This design was run with a modified .lib file in place of the original IHP SG13G2 PDK's. Gate delays, capacitances and power were changed (see the excerpt below), so these are not the results of the original IHP SG13G2. The PDK's .lef, .gds and wire RC files are unchanged.

File: src/rtl/cu_pkg.sv
// cu_pkg: opcodes, FSM states and datapath select encodings shared by multicycle_control_unit
package cu_pkg;

    localparam logic [6:0] OP_R      = 7'b0110011;
    localparam logic [6:0] OP_I      = 7'b0010011;
    localparam logic [6:0] OP_LOAD   = 7'b0000011;
    localparam logic [6:0] OP_STORE  = 7'b0100011;
    localparam logic [6:0] OP_BRANCH = 7'b1100011;
    localparam logic [6:0] OP_JAL    = 7'b1101111;
    localparam logic [6:0] OP_JALR   = 7'b1100111;
    localparam logic [6:0] OP_ECALL  = 7'b1110011;

    typedef enum logic [2:0] {
        S_INIT,
        S_IF,
        S_ID,
        S_EX,
        S_MEM,
        S_WB,
        S_HALT
    } state_t;

    localparam logic [1:0] PC_PLUS4 = 2'd0;
    localparam logic [1:0] PC_IMM   = 2'd1;
    localparam logic [1:0] PC_ALU   = 2'd2;

    localparam logic [1:0] SRC_B_RS2  = 2'd0;
    localparam logic [1:0] SRC_B_IMM  = 2'd1;
    localparam logic [1:0] SRC_B_FOUR = 2'd2;

    localparam logic [1:0] ALU_ADD   = 2'd0;
    localparam logic [1:0] ALU_BR    = 2'd1;
    localparam logic [1:0] ALU_FUNCT = 2'd2;

    function automatic logic is_valid_op(input logic [6:0] op);
        return op inside {OP_R, OP_I, OP_LOAD, OP_STORE, OP_BRANCH, OP_JAL, OP_JALR, OP_ECALL};
    endfunction

endpackage

File: src/rtl/cu_perf_counters.sv
// cu_perf_counters: wrapping cycle and retired-instruction counters, built only with CU_PERF_CNT_EN
`ifdef CU_PERF_CNT_EN
module cu_perf_counters #(
    parameter int CNT_W = 32
) (
    input  logic             clk,
    input  logic             reset_n,
    input  logic             cycle_en,
    input  logic             instret_en,
    output logic [CNT_W-1:0] cycle_cnt,
    output logic [CNT_W-1:0] instret_cnt
);

    // Both counters advance on their enables and wrap naturally at 2^CNT_W
    always_ff @(posedge clk or negedge reset_n) begin
        if (!reset_n) begin
            cycle_cnt   <= '0;
            instret_cnt <= '0;
        end else begin
            cycle_cnt   <= cycle_cnt + CNT_W'(cycle_en);
            instret_cnt <= instret_cnt + CNT_W'(instret_en);
        end
    end

endmodule
`endif

File: src/rtl/multicycle_control_unit.sv
// multicycle_control_unit: RV32I multi-cycle sequencer with ready handshake, stall timeout; counters under CU_PERF_CNT_EN
module multicycle_control_unit
    import cu_pkg::*;
#(
    parameter int WAIT_LIMIT = 0,
    parameter int CNT_W      = 32
) (
    input  logic             clk,
    input  logic             reset_n,
    input  logic [6:0]       opcode,
    input  logic             bcond,
    input  logic             mem_ready,
    input  logic             halt_req,
    output logic             ir_write,
    output logic             pc_write,
    output logic             i_or_d,
    output logic             mem_read,
    output logic             mem_write,
    output logic             mem_to_reg,
    output logic             write_enable,
    output logic             pc_to_reg,
    output logic             is_call,
    output logic             alu_src_a,
    output logic [1:0]       alu_src_b,
    output logic [1:0]       alu_op,
    output logic [1:0]       pc_source,
    output logic             halted,
    output logic             mem_timeout,
    output logic             illegal_op,
    output logic [CNT_W-1:0] cycle_cnt,
    output logic [CNT_W-1:0] instret_cnt
);

    state_t      state, next_state;
    logic [31:0] wait_cnt;
    logic        timeout_q;
    logic        stalling, timeout_hit, in_alu;
    logic        is_r, is_i, is_load, is_store, is_branch, is_jal, is_jalr;

    assign is_r      = opcode == OP_R;
    assign is_i      = opcode == OP_I;
    assign is_load   = opcode == OP_LOAD;
    assign is_store  = opcode == OP_STORE;
    assign is_branch = opcode == OP_BRANCH;
    assign is_jal    = opcode == OP_JAL;
    assign is_jalr   = opcode == OP_JALR;

    assign stalling    = (state == S_IF || state == S_MEM) && !mem_ready;
    assign timeout_hit = (WAIT_LIMIT > 0) && stalling && wait_cnt == 32'(WAIT_LIMIT - 1);
    assign in_alu      = state == S_EX || state == S_MEM || state == S_WB;
    assign halted      = state == S_HALT;
    assign mem_timeout = timeout_q;

    // State register, consecutive-stall counter and sticky timeout flag
    always_ff @(posedge clk or negedge reset_n) begin
        if (!reset_n) begin
            state     <= S_INIT;
            wait_cnt  <= '0;
            timeout_q <= 1'b0;
        end else begin
            state     <= next_state;
            wait_cnt  <= (stalling && next_state == state) ? wait_cnt + 32'd1 : '0;
            timeout_q <= timeout_q | timeout_hit;
        end
    end

    // Next state and datapath controls; ALU selects stay valid from EX through WB
    always_comb begin
        next_state   = state;
        ir_write     = 1'b0;
        pc_write     = 1'b0;
        i_or_d       = 1'b0;
        mem_read     = 1'b0;
        mem_write    = 1'b0;
        mem_to_reg   = 1'b0;
        write_enable = 1'b0;
        pc_to_reg    = 1'b0;
        is_call      = 1'b0;
        illegal_op   = 1'b0;
        pc_source    = PC_PLUS4;
        alu_src_a    = in_alu && !is_jal;
        alu_src_b    = (!in_alu || is_r || is_branch) ? SRC_B_RS2 : SRC_B_IMM;
        alu_op       = !in_alu ? ALU_ADD : (is_r || is_i) ? ALU_FUNCT : is_branch ? ALU_BR : ALU_ADD;
        case (state)
            S_INIT: next_state = S_IF;
            S_IF: begin
                mem_read   = 1'b1;
                ir_write   = mem_ready;
                next_state = mem_ready ? S_ID : S_IF;
            end
            S_ID: begin
                if (opcode == OP_ECALL) begin
                    is_call    = 1'b1;
                    pc_write   = !halt_req;
                    next_state = halt_req ? S_HALT : S_IF;
                end else if (!is_valid_op(opcode)) begin
                    illegal_op = 1'b1;
                    pc_write   = 1'b1;
                    next_state = S_IF;
                end else begin
                    next_state = S_EX;
                end
            end
            S_EX: begin
                pc_write   = is_branch;
                pc_source  = (is_branch && bcond) ? PC_IMM : PC_PLUS4;
                next_state = is_branch ? S_IF : (is_load || is_store) ? S_MEM : S_WB;
            end
            S_MEM: begin
                i_or_d     = 1'b1;
                mem_read   = is_load;
                mem_write  = !is_load;
                pc_write   = mem_ready && !is_load;
                next_state = !mem_ready ? S_MEM : is_load ? S_WB : S_IF;
            end
            S_WB: begin
                write_enable = 1'b1;
                pc_write     = 1'b1;
                mem_to_reg   = is_load;
                pc_to_reg    = is_jal || is_jalr;
                pc_source    = is_jal ? PC_IMM : is_jalr ? PC_ALU : PC_PLUS4;
                next_state   = S_IF;
            end
            S_HALT: next_state = S_HALT;
            default: next_state = S_INIT;
        endcase
        if (timeout_hit) next_state = S_HALT;
    end

`ifdef CU_PERF_CNT_EN
    cu_perf_counters #(.CNT_W(CNT_W)) u_perf (
        .clk         (clk),
        .reset_n     (reset_n),
        .cycle_en    (state != S_INIT && state != S_HALT),
        .instret_en  (pc_write),
        .cycle_cnt   (cycle_cnt),
        .instret_cnt (instret_cnt)
    );
`else
    assign cycle_cnt   = '0;
    assign instret_cnt = '0;
`endif

endmodule

File: config.mk
export PLATFORM = ihp-sg13g2
export DESIGN_NAME = multicycle_control_unit
export DESIGN_NICKNAME = d
export VERILOG_FILES = /design/src/rtl/cu_pkg.sv /design/src/rtl/cu_perf_counters.sv /design/src/rtl/multicycle_control_unit.sv
export SDC_FILE = /design/constraint.sdc
export NUM_CORES = 1
export LEC_CHECK = 0
export ABC_AREA = 1
export BUFFER_PORTS_ARGS = -buffer_cell sg13g2_buf_2
export CAP_MARGIN = 20
export CORE_AREA = 20 20 83 86
export DETAILED_ROUTE_END_ITERATION = 6
export DIE_AREA = 0 0 103 106
export LIB_FILES = /design/modified/sg13g2_stdcell_typ_1p20V_25C.lib
export PLACE_DENSITY_LB_ADDON = 0.05
export SLEW_MARGIN = 25
export SYNTH_ARGS = -nofsm -noshare
export SYNTH_HDL_FRONTEND = slang
export SYNTH_SLANG_ARGS = --single-unit
File: constraint.sdc
create_clock -name clk -period 1.1 [get_ports clk]
set_input_delay 0.055 -clock clk [delete_from_list [all_inputs] [get_ports clk]]
set_output_delay 0.055 -clock clk [all_outputs]
set_load 0.005 [all_outputs]
File: ihp-sg13g2_excerpts/config.mk
# Excerpt of ihp-sg13g2/config.mk
# A value set with ?= is a default, which the design's own settings replace.
export DONT_USE_CELLS += \
sg13g2_lgcp_1 \
sg13g2_sighold \
sg13g2_slgcp_1 \
sg13g2_dfrbp_2
export CORE_MARGIN ?= 17.5
export PLACE_DENSITY ?= 0.65
export MIN_ROUTING_LAYER    ?= Metal2
export MAX_ROUTING_LAYER    ?= Metal5
File: ihp-sg13g2_excerpts/tech.lef
# Excerpt of ihp-sg13g2/lef/sg13g2_tech.lef
LAYER Metal2
  TYPE ROUTING ;
  DIRECTION VERTICAL ;
  PITCH 0.48 ;
  WIDTH 0.20 ;
END Metal2
LAYER Metal3
  TYPE ROUTING ;
  DIRECTION HORIZONTAL ;
  PITCH 0.42 ;
  WIDTH 0.20 ;
END Metal3
LAYER Metal4
  TYPE ROUTING ;
  DIRECTION VERTICAL ;
  PITCH 0.48 ;
  WIDTH 0.20 ;
END Metal4
LAYER Metal5
  TYPE ROUTING ;
  DIRECTION HORIZONTAL ;
  PITCH 0.42 ;
  WIDTH 0.20 ;
END Metal5
# Excerpt of ihp-sg13g2/lef/sg13g2_stdcell.lef
SITE CoreSite
  CLASS CORE ;
  SIZE 0.48 BY 3.78 ;
END CoreSite
File: ihp-sg13g2_excerpts/setRC.tcl
# Excerpt of ihp-sg13g2/setRC.tcl
# kohm/um and pF/um, for estimates until the routed wires are extracted.
set_layer_rc -layer Metal2 -resistance 2.53519E-03 -capacitance 1.69121E-04
set_layer_rc -layer Metal3 -resistance 1.54329E-03 -capacitance 1.82832E-04
set_layer_rc -layer Metal4 -resistance 6.31424E-04 -capacitance 1.66454E-04
set_layer_rc -layer Metal5 -resistance 6.84051E-04 -capacitance 8.57431E-05
set_wire_rc -signal -resistance 2.07259E-03 -capacitance 1.73072E-04
set_wire_rc -clock -resistance 2.48603E-03 -capacitance 1.44812E-04
File: ihp-sg13g2_excerpts/modified/cells.lib
/* modified .lib: these are not the original PDK's values */
/* Excerpt of the modified library that the flow read. Cells: for some kinds of gate, the type with
   the most total area after synthesis (run 1). Some cells of the worst setup path after layout (run
   1) are included. Delay tables are given for some arcs of that path, cut to the rows and columns
   near its slews and loads. Of an arc's conditions, only those that set its delay on the path are
   kept. The other tables are samples, cut to their first index points. Other cells, attributes and
   tables are omitted. */
/* /design/modified/sg13g2_stdcell_typ_1p20V_25C.lib (modified) */
library (sg13g2_stdcell_typ_1p20V_25C) {
  delay_model : table_lookup;
  capacitive_load_unit (1,pf);
  leakage_power_unit : "1pW";
  time_unit : "1ns";
  voltage_unit : "1V";
  nom_voltage : 1.2;
  power_lut_template (POWER_7x7ds1) {
    variable_1 : input_transition_time;
    variable_2 : total_output_net_capacitance;
  }
  lu_table_template (TIMING_DELAY_7x7ds1) {
    variable_1 : input_net_transition;
    variable_2 : total_output_net_capacitance;
  }
  power_lut_template (passive_POWER_7x1ds1) {
    variable_1 : input_transition_time;
  }
  cell (sg13g2_and2_1) {
    area : 9.072;
    cell_leakage_power : 203.663;
    pin (X) {
      direction : "output";
      function : "(A*B)";
      timing () {
        related_pin : "A";
        timing_sense : positive_unate;
        timing_type : combinational;
        cell_rise (TIMING_DELAY_7x7ds1) {
          index_1 ("0.0186, 0.0966");
          index_2 ("0.001, 0.0234, 0.039");
          values ( \
            "0.0450823, 0.0918558, 0.121574", \
            "0.0669713, 0.114407, 0.144073" \
          );
        }
      }
    }
    pin (A) {
      direction : "input";
      capacitance : 0.00256799;
      rise_capacitance : 0.00256981;
      fall_capacitance : 0.00256615;
    }
    pin (B) {
      direction : "input";
      capacitance : 0.00256148;
      rise_capacitance : 0.00261539;
      fall_capacitance : 0.00250757;
    }
  }
  cell (sg13g2_buf_1) {
    area : 7.2576;
    cell_leakage_power : 100.388;
    pin (X) {
      direction : "output";
      function : "A";
      internal_power () {
        related_pin : "A";
        rise_power (POWER_7x7ds1) {
          index_1 ("0.0186, 0.0966");
          index_2 ("0.001, 0.0234, 0.039");
          values ( \
            "0.00462868, 0.00496078, 0.00495225", \
            "0.00440887, 0.00468108, 0.00474329" \
          );
        }
      }
    }
    pin (A) {
      direction : "input";
      capacitance : 0.00176544;
      rise_capacitance : 0.00178833;
      fall_capacitance : 0.00174256;
    }
  }
  cell (sg13g2_buf_2) {
    area : 9.072;
    pin (X) {
      direction : "output";
      function : "A";
      timing () {
        related_pin : "A";
        timing_sense : positive_unate;
        timing_type : combinational;
        cell_rise (TIMING_DELAY_7x7ds1) {
          index_1 ("0.0186, 0.0966");
          index_2 ("0.001, 0.0468");
          values ( \
            "0.0414905, 0.0933895", \
            "0.0691962, 0.121895" \
          );
        }
      }
    }
    pin (A) {
      direction : "input";
      capacitance : 0.00204302;
      rise_capacitance : 0.00207714;
      fall_capacitance : 0.00200891;
    }
  }
  cell (sg13g2_dfrbpq_1) {
    area : 48.9888;
    cell_leakage_power : 704.512;
    pin (Q) {
      direction : "output";
      function : "IQ";
      timing () {
        related_pin : "CLK";
        timing_sense : non_unate;
        timing_type : rising_edge;
        cell_rise (TIMING_DELAY_7x7ds1) {
          index_1 ("0.0186, 0.0966");
          index_2 ("0.0234, 0.039");
          values ( \
            "0.15952, 0.190708", \
            "0.186985, 0.218256" \
          );
        }
      }
    }
    pin (CLK) {
      direction : "input";
      capacitance : 0.00238192;
      rise_capacitance : 0.00255364;
      fall_capacitance : 0.00218159;
      internal_power () {
        rise_power (passive_POWER_7x1ds1) {
          index_1 ("0.0186, 0.0966");
          values ( \
            "0.00839557, 0.00810198" \
          );
        }
      }
    }
    pin (D) {
      direction : "input";
      capacitance : 0.00122087;
      rise_capacitance : 0.0012122;
      fall_capacitance : 0.00122956;
    }
    pin (RESET_B) {
      direction : "input";
      capacitance : 0.00437453;
      rise_capacitance : 0.00438307;
      fall_capacitance : 0.00436741;
    }
    ff (IQ,IQN) {
      clear : "RESET_B'";
      clocked_on : "CLK";
      next_state : "D";
    }
  }
  cell (sg13g2_inv_1) {
    area : 5.4432;
    cell_leakage_power : 102.065;
    pin (Y) {
      direction : "output";
      function : "!(A)";
    }
    pin (A) {
      direction : "input";
      capacitance : 0.00235131;
      rise_capacitance : 0.00239374;
      fall_capacitance : 0.00230888;
    }
  }
  cell (sg13g2_inv_2) {
    area : 7.2576;
    pin (Y) {
      direction : "output";
      function : "!(A)";
      timing () {
        related_pin : "A";
        timing_sense : negative_unate;
        timing_type : combinational;
        cell_fall (TIMING_DELAY_7x7ds1) {
          index_1 ("0.0186, 0.0966, 0.174");
          index_2 ("0.001, 0.0468, 0.078");
          values ( \
            "0.0150534, 0.0623502, 0.0923557", \
            "0.0297697, 0.102007, 0.134885", \
            "0.0373771, 0.131535, 0.170182" \
          );
        }
      }
    }
    pin (A) {
      direction : "input";
      capacitance : 0.0046534;
      rise_capacitance : 0.00473665;
      fall_capacitance : 0.00457015;
    }
  }
  cell (sg13g2_nand2_1) {
    area : 7.2576;
    cell_leakage_power : 104.807;
    pin (Y) {
      direction : "output";
      function : "!(A*B)";
      timing () {
        related_pin : "A";
        timing_sense : negative_unate;
        timing_type : combinational;
        cell_fall (TIMING_DELAY_7x7ds1) {
          index_1 ("0.0186, 0.0966");
          index_2 ("0.001, 0.0234");
          values ( \
            "0.0168836, 0.0695195", \
            "0.0296415, 0.0927354" \
          );
        }
      }
      internal_power () {
        related_pin : "B";
        rise_power (POWER_7x7ds1) {
          index_1 ("0.0186, 0.0966");
          index_2 ("0.001, 0.0234");
          values ( \
            "0.00210997, 0.00226955", \
            "0.00194495, 0.00212231" \
          );
        }
      }
    }
    pin (A) {
      direction : "input";
      capacitance : 0.00256848;
      rise_capacitance : 0.0026056;
      fall_capacitance : 0.00253136;
    }
    pin (B) {
      direction : "input";
      capacitance : 0.00265053;
      rise_capacitance : 0.00275547;
      fall_capacitance : 0.00254558;
    }
  }
  cell (sg13g2_nor2_1) {
    area : 7.2576;
    cell_leakage_power : 112.776;
    pin (Y) {
      direction : "output";
      function : "!(A+B)";
    }
    pin (A) {
      direction : "input";
      capacitance : 0.00240214;
      rise_capacitance : 0.00237962;
      fall_capacitance : 0.00242465;
    }
    pin (B) {
      direction : "input";
      capacitance : 0.00230606;
      rise_capacitance : 0.00236429;
      fall_capacitance : 0.00224782;
    }
  }
  cell (sg13g2_nor3_2) {
    area : 16.3296;
    pin (Y) {
      direction : "output";
      function : "!(A+B+C)";
      timing () {
        related_pin : "C";
        timing_sense : negative_unate;
        timing_type : combinational;
        cell_rise (TIMING_DELAY_7x7ds1) {
          index_1 ("0.0186, 0.0966");
          index_2 ("0.001, 0.0468");
          values ( \
            "0.0314826, 0.172398", \
            "0.0472786, 0.192331" \
          );
        }
      }
    }
    pin (A) {
      direction : "input";
      capacitance : 0.00455016;
      rise_capacitance : 0.00449819;
      fall_capacitance : 0.00460212;
    }
    pin (B) {
      direction : "input";
      capacitance : 0.00454392;
      rise_capacitance : 0.00454262;
      fall_capacitance : 0.00454522;
    }
    pin (C) {
      direction : "input";
      capacitance : 0.00440176;
      rise_capacitance : 0.00453709;
      fall_capacitance : 0.00426643;
    }
  }
  cell (sg13g2_o21ai_1) {
    area : 9.072;
    cell_leakage_power : 111.443;
    pin (Y) {
      direction : "output";
      function : "!((A1+A2)*B1)";
      timing () {
        related_pin : "B1";
        timing_sense : negative_unate;
        timing_type : combinational;
        when : "(!A1 * A2)";
        cell_rise (TIMING_DELAY_7x7ds1) {
          index_1 ("0.0186, 0.0966");
          index_2 ("0.001, 0.0234");
          values ( \
            "0.0191342, 0.07582", \
            "0.0364942, 0.107497" \
          );
        }
      }
    }
    pin (A1) {
      direction : "input";
      capacitance : 0.00273096;
      rise_capacitance : 0.00280599;
      fall_capacitance : 0.00265593;
    }
    pin (A2) {
      direction : "input";
      capacitance : 0.00270589;
      rise_capacitance : 0.00285731;
      fall_capacitance : 0.00255446;
    }
    pin (B1) {
      direction : "input";
      capacitance : 0.0025998;
      rise_capacitance : 0.00267269;
      fall_capacitance : 0.00252691;
    }
  }
  cell (sg13g2_tielo) {
    area : 7.2576;
    cell_leakage_power : 90.8214;
    pin (L_LO) {
      direction : "output";
      function : "0";
    }
  }
}
# results with the modified .lib
# Use of the excerpt's cells after synthesis (run 1)
# synth_cells_by_type
cell_type	count	area_um2
buf_1	66	479.0
dfrbpq_1	3	147.0
nand2_1	14	101.6
nor2_1	13	94.3
nor3_2	5	81.6
inv_1	6	32.7
inv_2	3	21.8
o21ai_1	2	18.1
and2_1	1	9.1
tielo	1	7.3
other types (8)	32	315.7
all cells	146	1308.2

# Worst setup path after layout (run 1), arc by arc
# With extracted wires. A load is pins plus wire; the timer also models wire resistance, so a delay can differ from the table's value at that load.
# layout_launch
path_kind	flip-flop to output port
launch_clk_at_ns	0.0892
# layout_path_arcs
cell_type	arc	edge_in_out	wire_delay_in_ns	in_slew_ns	load_cap_pF	cell_delay_ns
dfrbpq_1	CLK to Q	rise to rise	0.0000	0.0191	0.0298	0.1721
inv_2	A to Y	rise to fall	0.0005	0.0911	0.0151	0.0504
nor3_2	C to Y	fall to rise	0.0001	0.0353	0.0207	0.0957
nor2b_1	B_N to Y	rise to rise	0.0005	0.1087	0.0075	0.0998
nand2_1	A to Y	rise to fall	0.0001	0.0536	0.0031	0.0279
o21ai_1	B1 to Y	fall to rise	0.0000	0.0200	0.0024	0.0230
buf_2	A to X	rise to rise	0.0000	0.0475	0.0098	0.0617
# layout_capture
t_arrival_ns	0.6212
t_required_ns	1.0450
slack_ns	0.4238

# results with the modified .lib
==> results.txt, run 1 <==
----------------------------------------------------
[Run status]
  Outcome ... finished clean

[Clock network]
  Deepest level of the CTS H-tree ... 1
  CTS clock-pin slew for the worst setup and hold paths ... 0.02 ns
  Maximum buffer depth of the clock tree ... 2
  Number of buffers inserted during clock tree synthesis ... 3
  Total setup buffers inserted after CTS ... 0
  Clk sink count ... 3
  Clock tree from TritonCTS ... built
  CTS Root Cell ... sg13g2_buf_2
  Number of hold buffers added after cts ... 0
  Latest clock arrival within the worst-skew pair ... 0.09 ns
  Resized Gates After CTS ... 0

[STA]
  Headroom to the max-slew limit ... 93.8%
  Shortest clock period the worst path allows after layout ... 0.676 ns
  Transition time at the pin with the least slew margin ... 0.156 ns
  Worst-case hold slack ... 0.0919 ns
  Worst-case clock skew ... 0.000362 ns
  RSZ-0062 raised after global routing ... false
  Maximum achievable frequency ... 1480 MHz
  Min setup slack post-route ... 0.424 ns
  Count of endpoints failing hold in the final timing report ... 0
  Setup TNS after final layout ... 0 ns
  Final setup viols ... 0
  Fraction of the cycle the final worst path needs ... 61.5%
  Pins over their fanout limit ... 0
  Count of pins over their slew limit ... 0

[Synth]
  Post-synthesis cell type count ... 18
  Synth Warn # ... 1
  Simple-gate share of the synthesized area ... 43.6%
  Largest family of logic cells by synthesized area ... simple AND/OR/NAND/NOR gates
  Synth Cell Area ... 0.00131 sq mm
  Mux share of post-synthesis cell area ... 0%
  Parity-gate share of the synthesized area counting xor and xnor cells ... 0%
  Post-synthesis instance total ... 146
  FF+latch count, synth ... 3
  Compound-cell area share of the yosys netlist ... 1.39%
  Synthesized area divided by synthesized cell count ... 8.96 sq um
  Portion of the post-synthesis area used by sequential elements ... 11.2%

[Setup path]
  Slowest cell on the critical path ... sg13g2_dfrbpq_1
  WP data arrival ... 0.62 ns
  Type of the setup path with the least slack ... reg -> out
  Max incr delay on CP ... 0.17 ns
  Slack of the worst reg-to-reg path ... 0.57 ns
  Cell family with most CP delay ... simple AND/OR/NAND/NOR gates
  Crit-path max FO ... 6
  Type of element capturing the critical path ... output port
  Number of buffers and inverters on the critical path ... 2
  Kind of launch point of the worst setup path ... register
  Worst EP required ... 1.04 ns
  Worst R2R Start ... state[1]
  Worst Reg2Reg Path Length in Cells ... 5
  Critical-path cell list ... inv_2 > nor3_2 > nor2b_1 > nand2_1 > o21ai_1 > buf_2
  Capture point of the worst reg-to-reg path ... state[2]

[Cells and area]
  Total non-filler cell area in the finished layout ... 0.00159 sq mm
  Share of cells above drive strength 1 ... 26.6%
  Largest Register ... state
  Post-synthesis to final-layout area growth ... 21.4%
  Diodes inserted ... 0
  Largest registers ... state: 3 flops
  Max reg flops ... 3
  Fin nets ... 190

[Drt]
  WL/cell ... 22.2 um
  Initial detailed-routing violation count ... 39
  Number of vias after detailed routing ... 653
  DRC errors left ... 0
  Drt first pass iters ... 3
  Count of antenna-violating nets left after detailed routing ... 0
  Via/cell ratio ... 3.69
  Final WL ... 3940 um

[Floorplan]
  Die Outline Area ... 0.0109 sq mm
  Number of cell rows ... 16
  Horiz. Die Dim ... 103 um
  Vertical extent of the die ... 106 um
  I/O pins ... 95
  Tap cell count ... 0
  Core Footprint ... 0.00377 sq mm
  Initial core utilization ... 34.7%

[Placed design]
  # port buffers ... 28
  Area after DPL ... 0.00155 sq mm
  Worst slack at placement ... 0.516 ns
  Final estimated routing congestion in global placement ... 0.589
  DPL Wire Length ... 3690 um

[Power]
  Flop pwr share ... 29.8%
  Worst VDD drop ... 0.00167 V
  PD cells ... 433 mW/mm^2
  Clock group share of total power ... 10.6%
  Share of total power in combinational logic ... 59.6%
  Net switching power figure ... 294 uW
  Lkg Pwr ... 0.210 uW
  Internal cell power ... 393 uW
  Switching part of the total power ... 42.7%

[Global routing]
  Global-route track usage on Metal2 ... 11.6%
  Antenna violations before repair ... 0
  Fraction of Metal3 tracks used by global routing ... 8.46%
  Most crowded layer after global routing ... Metal2
  Sum of overflow across all layers after global routing ... 0
  Largest net degree at the start of global routing ... 7
  Global-route wire length before repair ... 5550 um
  Vias in the first global route ... 757
  Metal4 Track Usage GR ... 0.0920%
  Global-route usage over all layers ... 4.92%

[Job]
  Max-cap check violation count ... 0

[Worst hold path]
  HP Class ... in -> async

----------------------------------------------------
==> power groups by stage <==
stage	logic (uW)	clock network (uW)	registers (uW)
floorplan	292	0	195
global placement	404	0	202
detailed placement	405	0	205
CTS	407	74.2	204
global route	475	89.8	211
finish	409	72.8	205
==> cell type report <==
type | instances | area (sq um)
clock buffers | 3 | 27.2
clock inverters | 1 | 5.44
fillers | 270 | 2190
inverters | 12 | 87.1
multi-input cells | 64 | 588
flip-flops and latches | 3 | 147
tie cells | 66 | 479
repair buffers | 28 | 254
==> cells in the final DEF (no fill, tap or decap), types with 2 or more instances in the layout <==
cell / instances
sg13g2_nor2_1: 13
sg13g2_nor2b_1: 3
sg13g2_nand3b_1: 3
sg13g2_tielo: 66
sg13g2_dfrbpq_1: 3
sg13g2_nor2_2: 2
sg13g2_nand2_1: 14
sg13g2_nand2b_1: 4
sg13g2_inv_4: 3
sg13g2_nand2_2: 3
sg13g2_nand3_1: 11
sg13g2_inv_2: 3
sg13g2_inv_1: 7
sg13g2_o21ai_1: 2
sg13g2_buf_2: 31
sg13g2_nor3_2: 5
sg13g2_nor3_1: 3
==> worst register-to-register path, delay by kind of cell, from the launching register on <==
kind / cells / stage delay, ns
flops: 1 / 0.17
buf+inv: 1 / 0.04
simple gates: 4 / 0.23
==> cell usage after synthesis <==
cell	number	share of area, %
sg13g2_buf_1	66	37
sg13g2_inv_4	3	2.5
sg13g2_o21ai_1	2	1.4
sg13g2_and2_1	1	0.69
sg13g2_nand2b_1	4	2.8
sg13g2_inv_1	6	2.5
sg13g2_tielo	1	0.55
sg13g2_nor2b_1	3	2.1
sg13g2_nand3b_1	3	2.9
sg13g2_nand2_2	3	2.5
sg13g2_nand2_1	14	7.8
sg13g2_dfrbpq_1	3	11
sg13g2_nor2_2	2	1.7
sg13g2_nor3_1	3	2.1
sg13g2_nor2_1	13	7.2
sg13g2_nor3_2	5	6.2
sg13g2_inv_2	3	1.7
sg13g2_nand3_1	11	7.6
==> metrics by stage <==
step	std cells	util, %	total power [uW]
2_1_floorplan	211	-	488
3_5_place_dp	173	41.2	610
5_1_grt	177	42.1	775
3_3_place_gp	173	41.2	606
6_report	177	42.1	687
4_1_cts	177	42.1	685
==> layer usage <==
| metal | vias to the layer above | wire, um |
|---|---|---|
| Metal4 | 0 | 13 |
| Metal2 | 267 | 1960 |
| Metal5 | - | 0 |
| Metal1 | 384 | - |
| Metal3 | 2 | 1960 |
==> worst max path at each step <==
stage / start / endpoint / slack [ns] / cells past startpoint
finish: state[0] / pc_source[0] / 0.42 / 6
global route: state[0] / pc_source[0] / 0.33 / 6
floorplan: state[2] / alu_src_b[0] / 0.65 / 5
global placement: state[1] / pc_source[0] / 0.53 / 6
detailed placement: state[0] / pc_source[0] / 0.52 / 6
CTS: state[0] / pc_source[0] / 0.42 / 6
==> kinds of logic after synthesis <==
group | after synthesis
flip-flops | 3
AND/OR/NAND/NOR | 62
buffers and inverters | 78
other | 1
AO/OA/AOI/OAI | 2
Note: power is estimated with default switching activity, not from simulation.
==> inputs of run 2 (changes only) <==
- ABC_AREA: 1 -> 0
- clock period: 1.1 -> 0.8 ns (I/O delays scaled with it)
# results with the modified .lib
==> results.txt, run 2 <==
----------------------------------------------------
[Run status]
  Outcome ... finished clean

[Clock network]
  Maximum buffer depth of the clock tree ... 2 (unchanged)
  Total setup buffers inserted after CTS ... 0 (unchanged)
  Latest clock arrival within the worst-skew pair ... 0.09 ns (about the same)
  Clk sink count ... 3 (unchanged)
  Resized Gates After CTS ... 0 (unchanged)
  Number of hold buffers added after cts ... 0 (unchanged)
  CTS clock-pin slew for the worst setup and hold paths ... 0.02 ns (about the same)
  Number of buffers inserted during clock tree synthesis ... 3 (unchanged)
  Deepest level of the CTS H-tree ... 1 (unchanged)
  Clock tree from TritonCTS ... built
  CTS Root Cell ... sg13g2_buf_2

[STA]
  RSZ-0062 raised after global routing ... false
  Transition time at the pin with the least slew margin ... 0.149 ns (-0.00720 ns)
  Count of endpoints failing hold in the final timing report ... 0 (unchanged)
  Pins over their fanout limit ... 0 (unchanged)
  Headroom to the max-slew limit ... 94.1% (+0.29 points)
  Setup TNS after final layout ... 0 ns (unchanged)
  Count of pins over their slew limit ... 0 (unchanged)
  Final setup viols ... 0 (unchanged)
  Shortest clock period the worst path allows after layout ... 0.711 ns
  Maximum achievable frequency ... 1410 MHz
  Fraction of the cycle the final worst path needs ... 88.8%
  Worst-case hold slack ... 0.0736 ns (-0.0183 ns)
  Min setup slack post-route ... 0.0893 ns (-0.335 ns)
  Worst-case clock skew ... 0.000819 ns (+0.000457 ns)

[Synth]
  Leading area contributor after synthesis ... sg13g2_buf_1
  Synth Cell Area ... 0.00132 sq mm (+0.55%)
  Post-synthesis cell type count ... 26 (+8)
  Most used flip-flop cell after synthesis ... sg13g2_dfrbpq_1
  Leading cell type by number of instances after synthesis ... sg13g2_buf_1
  FF+latch count, synth ... 3 (unchanged)
  Post-synthesis instance total ... 137 (-6.2%)
  Main area contributors after synthesis ... sg13g2_buf_1 37%, sg13g2_dfrbpq_1 11%, sg13g2_nor2b_1 5.5%
  Portion of the post-synthesis area used by sequential elements ... 11.2% (-0.062 points)
  Synth Warn # ... 1 (unchanged)
  Synthesized area divided by synthesized cell count ... 9.60 sq um (+7.2%)
  Share of the synthesized area in the top cell type ... 37.0% (+0.35 points)
  Leading cell types by count after synthesis ... 67 x sg13g2_buf_1, 8 x sg13g2_nor2b_1, 7 x sg13g2_and2_1

[Placed design]
  Worst slack at placement ... 0.189 ns (-0.327 ns)
  Final estimated routing congestion in global placement ... 0.602 (+2.2%)
  DPL Wire Length ... 3770 um (+2.3%)
  # port buffers ... 28 (unchanged)
  Instance count after placement with tap cells included ... 163 (-5.8%)

[Drt]
  DRC errors left ... 0 (unchanged)
  Metal3 wire length ... 1900 um (-3.2%)
  Via/cell ratio ... 4.14 (+12%)
  Post-route Metal2 wirelength ... 2170 um (+11%)
  Drt first pass iters ... 4 (+1)
  Top layer reached by signal wires ... Metal4
  Number of vias after detailed routing ... 691 (+5.8%)
  Final WL ... 4140 um (+5.2%)
  Routed length on Metal4 ... 64 um (+390%)
  Initial detailed-routing violation count ... 30 (-23%)
  WL/cell ... 24.8 um (+11%)
  Count of antenna-violating nets left after detailed routing ... 0 (unchanged)

[Floorplan]
  Horiz. Die Dim ... 103 um (unchanged)
  Core Footprint ... 0.00377 sq mm (unchanged)
  Vertical extent of the die ... 106 um (unchanged)
  Initial core utilization ... 34.9% (+0.19 points)
  Tap cell count ... 0 (unchanged)
  Die Outline Area ... 0.0109 sq mm (unchanged)
  Number of cell rows ... 16 (unchanged)
  I/O pins ... 95 (unchanged)

[Cells and area]
  Fill count ... 270 (unchanged)
  Share of cells above drive strength 1 ... 20.4% (-6.2 points)
  Largest Register ... state
  Diodes inserted ... 0 (unchanged)
  Post-synthesis to final-layout area growth ... 17.8%
  Max reg flops ... 3 (unchanged)
  Most frequent cells in the layout ... 66 x sg13g2_tielo, 31 x sg13g2_buf_2, 8 x sg13g2_nor2b_1
  Utilization of the core after routing ... 41.1% (-1.0 points)
  Most common cell after layout, fill and taps aside ... sg13g2_tielo
  Largest registers ... state: 3 flops
  Non-filler instance count after layout ... 167 (-5.6%)
  Fin nets ... 180 (-5.3%)

[Global routing]
  Global-route wire length before repair ... 5920 um (+6.6%)
  Sum of overflow across all layers after global routing ... 0 (unchanged)
  Largest net degree at the start of global routing ... 9 (+2)
  Antenna violations before repair ... 0 (unchanged)
  Vias in the first global route ... 773 (+2.1%)
  Global-route usage over all layers ... 5.23% (+0.31 points)

[Power]
  Lkg Pwr ... 0.211 uW (+0.48%)
  Worst VDD drop ... 0.00328 V (+97%)
  PD cells ... 611 mW/mm^2 (+41%)

[Setup path]
  Capture point of the worst reg-to-reg path ... state[1]
  Type of the setup path with the least slack ... reg -> out
  Worst EP required ... 0.76 ns (-0.28 ns)
  Slack of the worst reg-to-reg path ... 0.23 ns (-0.34 ns)
  Worst Reg2Reg Path Length in Cells ... 4 (-1)
  Kind of launch point of the worst setup path ... register
  Max incr delay on CP ... 0.16 ns (about the same)
  Worst R2R Start ... state[1]
  Slowest cell on the critical path ... sg13g2_dfrbpq_1
  Top cell by count, worst path ... sg13g2_nor2b_1
  WP data arrival ... 0.67 ns (+0.05 ns)
  Critical-path cell list ... nor2b_1 > nor2b_1 > and2_1 > a221oi_1 > o21ai_1 > buf_2
  Crit-path max FO ... 7 (+1)
  Type of element capturing the critical path ... output port

[Job]
  Max-cap check violation count ... 0 (unchanged)

[Worst hold path]
  HP Class ... in -> async

----------------------------------------------------
[run 2: cells by family after synthesis]
logic type | Yosys count | share of synthesized area (%)
flops | 3 | 11.2
buf+inv | 72 | 42.1
compound gates | 13 | 10.2
xor+xnor | 1 | 1.10
mux | 1 | 1.38
other cells | 1 | 0.552
simple gates | 46 | 33.5
[run 2: stage by stage]
| step | cell area, sq um | total power, uW |
|---|---|---|
| finish | 1550 | 946 |
| global route | 1550 | 1060 |
| CTS | 1550 | 944 |
| detailed placement | 1520 | 833 |
| global placement | 1520 | 841 |
| floorplan | 1790 | 647 |
[run 2: worst max-delay path by stage]
stage / startpoint / slack (ns) / end
after floorplan: state[0] / 0.26 / state[0]
after global placement: opcode[3] / 0.17 / pc_write
after detailed placement: opcode[6] / 0.19 / pc_write
after CTS: state[2] / 0.08 / pc_write
after global routing: state[2] / 0.02 / pc_write
final: state[2] / 0.09 / pc_write
[run 2: worst max-delay path: cells and delay by family, from the launching register on]
family | cells | cell delay (ns)
simple gates | 3 | 0.26
compound gates | 2 | 0.10
buf+inv | 1 | 0.06
flops | 1 | 0.16
[run 2: final cells by class]
type	instances	area [sq um]	area share (%)
Timing Repair Buffer	29	261	16.9
Clock buffer	3	27.2	1.76
Inverter	4	21.8	1.41
Sequential cell	3	147	9.48
Multi-Input combinational cell	61	608	39.2
Tie cell	66	479	30.9
Clock inverter	1	5.44	0.351
[run 2: report_power, final]
part	total (uW)	internal [uW]	switching (uW)
Sequential	296	228	68.1
Combinational	544	252	292
Clock	106	63.8	41.7
[run 2: metal layers]
| metal | track usage (%) | vias up |
|---|---|---|
| Metal1 | - | 375 |
| Metal2 | 12.9 | 310 |
| Metal3 | 8.62 | 6 |
| Metal4 | 0 | 0 |
| Metal5 | 0 | - |
==> inputs of run 3 (changes only) <==
- RECOVER_POWER: default -> 25
- SLEW_MARGIN: 25 -> default
# results with the modified .lib
==> results.txt, run 3 (same netlist as run 2, synthesis figures left out) <==
----------------------------------------------------
[Setup path]
  Max incr delay on CP ... 0.16 ns (about the same)
  Type of element capturing the critical path ... output port
  Critical-path cell list ... nor2b_1 > nor2b_1 > and2_1 > a221oi_1 > o21ai_1 > buf_2
  Worst EP required ... 0.76 ns (about the same)
  Crit-path max FO ... 7 (unchanged)
  Type of the setup path with the least slack ... reg -> out
  Slowest cell on the critical path ... sg13g2_dfrbpq_1
  Top cell by count, worst path ... sg13g2_nor2b_1
  WP data arrival ... 0.67 ns (about the same)
  Kind of launch point of the worst setup path ... register

[Global routing]
  Most crowded layer after global routing ... Metal2
  Global-route usage over all layers ... 5.23% (unchanged)
  Global-route track usage on Metal2 ... 12.9% (unchanged)
  Largest net degree at the start of global routing ... 9 (unchanged)
  Vias in the first global route ... 773 (unchanged)
  Sum of overflow across all layers after global routing ... 0 (unchanged)
  Metal4 Track Usage GR ... 0% (unchanged)
  Global-route wire length before repair ... 5920 um (unchanged)
  Fraction of Metal3 tracks used by global routing ... 8.62% (unchanged)
  Antenna violations before repair ... 0 (unchanged)

[Clock network]
  CTS clock-pin slew for the worst setup and hold paths ... 0.02 ns (about the same)
  CTS Root Cell ... sg13g2_buf_2
  Number of hold buffers added after cts ... 0 (unchanged)
  Number of buffers inserted during clock tree synthesis ... 3 (unchanged)
  Resized Gates After CTS ... 0 (unchanged)
  Total setup buffers inserted after CTS ... 0 (unchanged)
  Clock tree from TritonCTS ... built
  Clk sink count ... 3 (unchanged)
  Deepest level of the CTS H-tree ... 1 (unchanged)
  Maximum buffer depth of the clock tree ... 2 (unchanged)
  Latest clock arrival within the worst-skew pair ... 0.09 ns (about the same)

[STA]
  Setup TNS after final layout ... 0 ns (unchanged)
  Final setup viols ... 0 (unchanged)
  RSZ-0062 raised after global routing ... false
  Count of endpoints failing hold in the final timing report ... 0 (unchanged)
  Fraction of the cycle the final worst path needs ... 88.9% (about the same)
  Headroom to the max-slew limit ... 94.1% (unchanged)
  Pins over their fanout limit ... 0 (unchanged)
  Transition time at the pin with the least slew margin ... 0.149 ns (unchanged)
  Shortest clock period the worst path allows after layout ... 0.711 ns (+0.000453 ns)
  Maximum achievable frequency ... 1410 MHz (about the same)
  Worst-case clock skew ... 0.00147 ns (+0.000655 ns)
  Count of pins over their slew limit ... 0 (unchanged)
  Min setup slack post-route ... 0.0888 ns (-0.000453 ns)

[Floorplan]
  Tap cell count ... 0 (unchanged)
  Horiz. Die Dim ... 103 um (unchanged)
  I/O pins ... 95 (unchanged)
  Number of cell rows ... 16 (unchanged)
  Die Outline Area ... 0.0109 sq mm (unchanged)
  Initial core utilization ... 34.9% (unchanged)
  Vertical extent of the die ... 106 um (unchanged)
  Core Footprint ... 0.00377 sq mm (unchanged)

[Drt]
  Count of antenna-violating nets left after detailed routing ... 0 (unchanged)
  Routed length on Metal4 ... 64 um (unchanged)
  DRC errors left ... 0 (unchanged)
  Initial detailed-routing violation count ... 29 (-3.3%)
  Drt first pass iters ... 4 (unchanged)
  WL/cell ... 24.8 um (+0.12%)
  Post-route Metal2 wirelength ... 2170 um (about the same)
  Final WL ... 4140 um (+0.12%)
  Via/cell ratio ... 4.14 (unchanged)
  Metal3 wire length ... 1910 um (+0.37%)
  Number of vias after detailed routing ... 691 (unchanged)

[Cells and area]
  Largest registers ... state: 3 flops
  Most frequent cells in the layout ... 66 x sg13g2_tielo, 29 x sg13g2_buf_2, 8 x sg13g2_nor2b_1
  Max reg flops ... 3 (unchanged)
  Most common cell after layout, fill and taps aside ... sg13g2_tielo
  Diodes inserted ... 0 (unchanged)
  Fin nets ... 180 (unchanged)
  Post-synthesis to final-layout area growth ... 17.5%
  Share of cells above drive strength 1 ... 19.2% (-1.2 points)
  Utilization of the core after routing ... 41.0% (-0.096 points)
  Largest Register ... state

[Job]
  Max-cap check violation count ... 0 (unchanged)

[Placed design]
  Final estimated routing congestion in global placement ... 0.602 (unchanged)
  Worst slack at placement ... 0.189 ns (unchanged)
  DPL Wire Length ... 3770 um (unchanged)
  # port buffers ... 28 (unchanged)

[Power]
  Total power draw ... 947 uW (about the same)
  Worst VDD drop ... 0.00331 V (+0.66%)
  PD cells ... 612 mW/mm^2 (+0.29%)
  Lkg Pwr ... 0.211 uW (+0.23%)

[Run status]
  Outcome ... finished clean

[Worst hold path]
  HP Class ... in -> async

----------------------------------------------------
[run 3: changes by cell type in the layout (fill, tap and decap cells not counted)]
cell / before / now
sg13g2_buf_1: 1 / 3
sg13g2_buf_2: 31 / 29
[run 3: metal layers]
| layer | vias up | share of wire, % |
|---|---|---|
| Metal1 | 375 | - |
| Metal4 | 0 | 1.5 |
| Metal2 | 310 | 52 |
| Metal3 | 6 | 46 |
| Metal5 | - | 0 |
[run 3: path summary, 6_finish.rpt]
check	slack, ns	end	start	cells after the start
min in group clk	0.13	state[0]	mem_ready	3
setup / recovery	0.09	pc_write	state[2]	6
setup reg to reg	0.23	state[1]	state[1]	4
hold / removal	0.09	state[0]	reset_n	1
max in group asynchronous	0.69	state[1]	reset_n	1
hold reg to reg	0.26	state[0]	state[2]	1
[run 3: cell type report]
| type | instances | area [sq um] |
|---|---|---|
| inverter | 4 | 21.8 |
| sequential | 3 | 147 |
| timing repair buffer | 29 | 258 |
| clock buffer | 3 | 27.2 |
| clock inverter | 1 | 5.44 |
| multi-input combinational | 61 | 608 |
| tie | 66 | 479 |
| fill | 269 | 2230 |
[run 3: report_power, final]
part | internal, uW | switching, uW
clock network | 63.8 | 43.2
registers | 228 | 67.6
logic | 251 | 292
[run 3: per-stage QoR]
step	instance area, sq um	hold WS [ns]	cells
2_1_floorplan	1790	0.0970	202
3_3_place_gp	1520	0.173	163
3_5_place_dp	1520	0.168	163
4_1_cts	1550	0.0730	167
5_1_grt	1550	0.0912	167
6_report	1550	0.0900	167
[run 3: worst max-delay path, delay by kind of cell, from the launching register on]
family	cells	cell delay, ns
flops	1	0.16
buf+inv	1	0.06
simple gates	3	0.26
compound gates	2	0.10
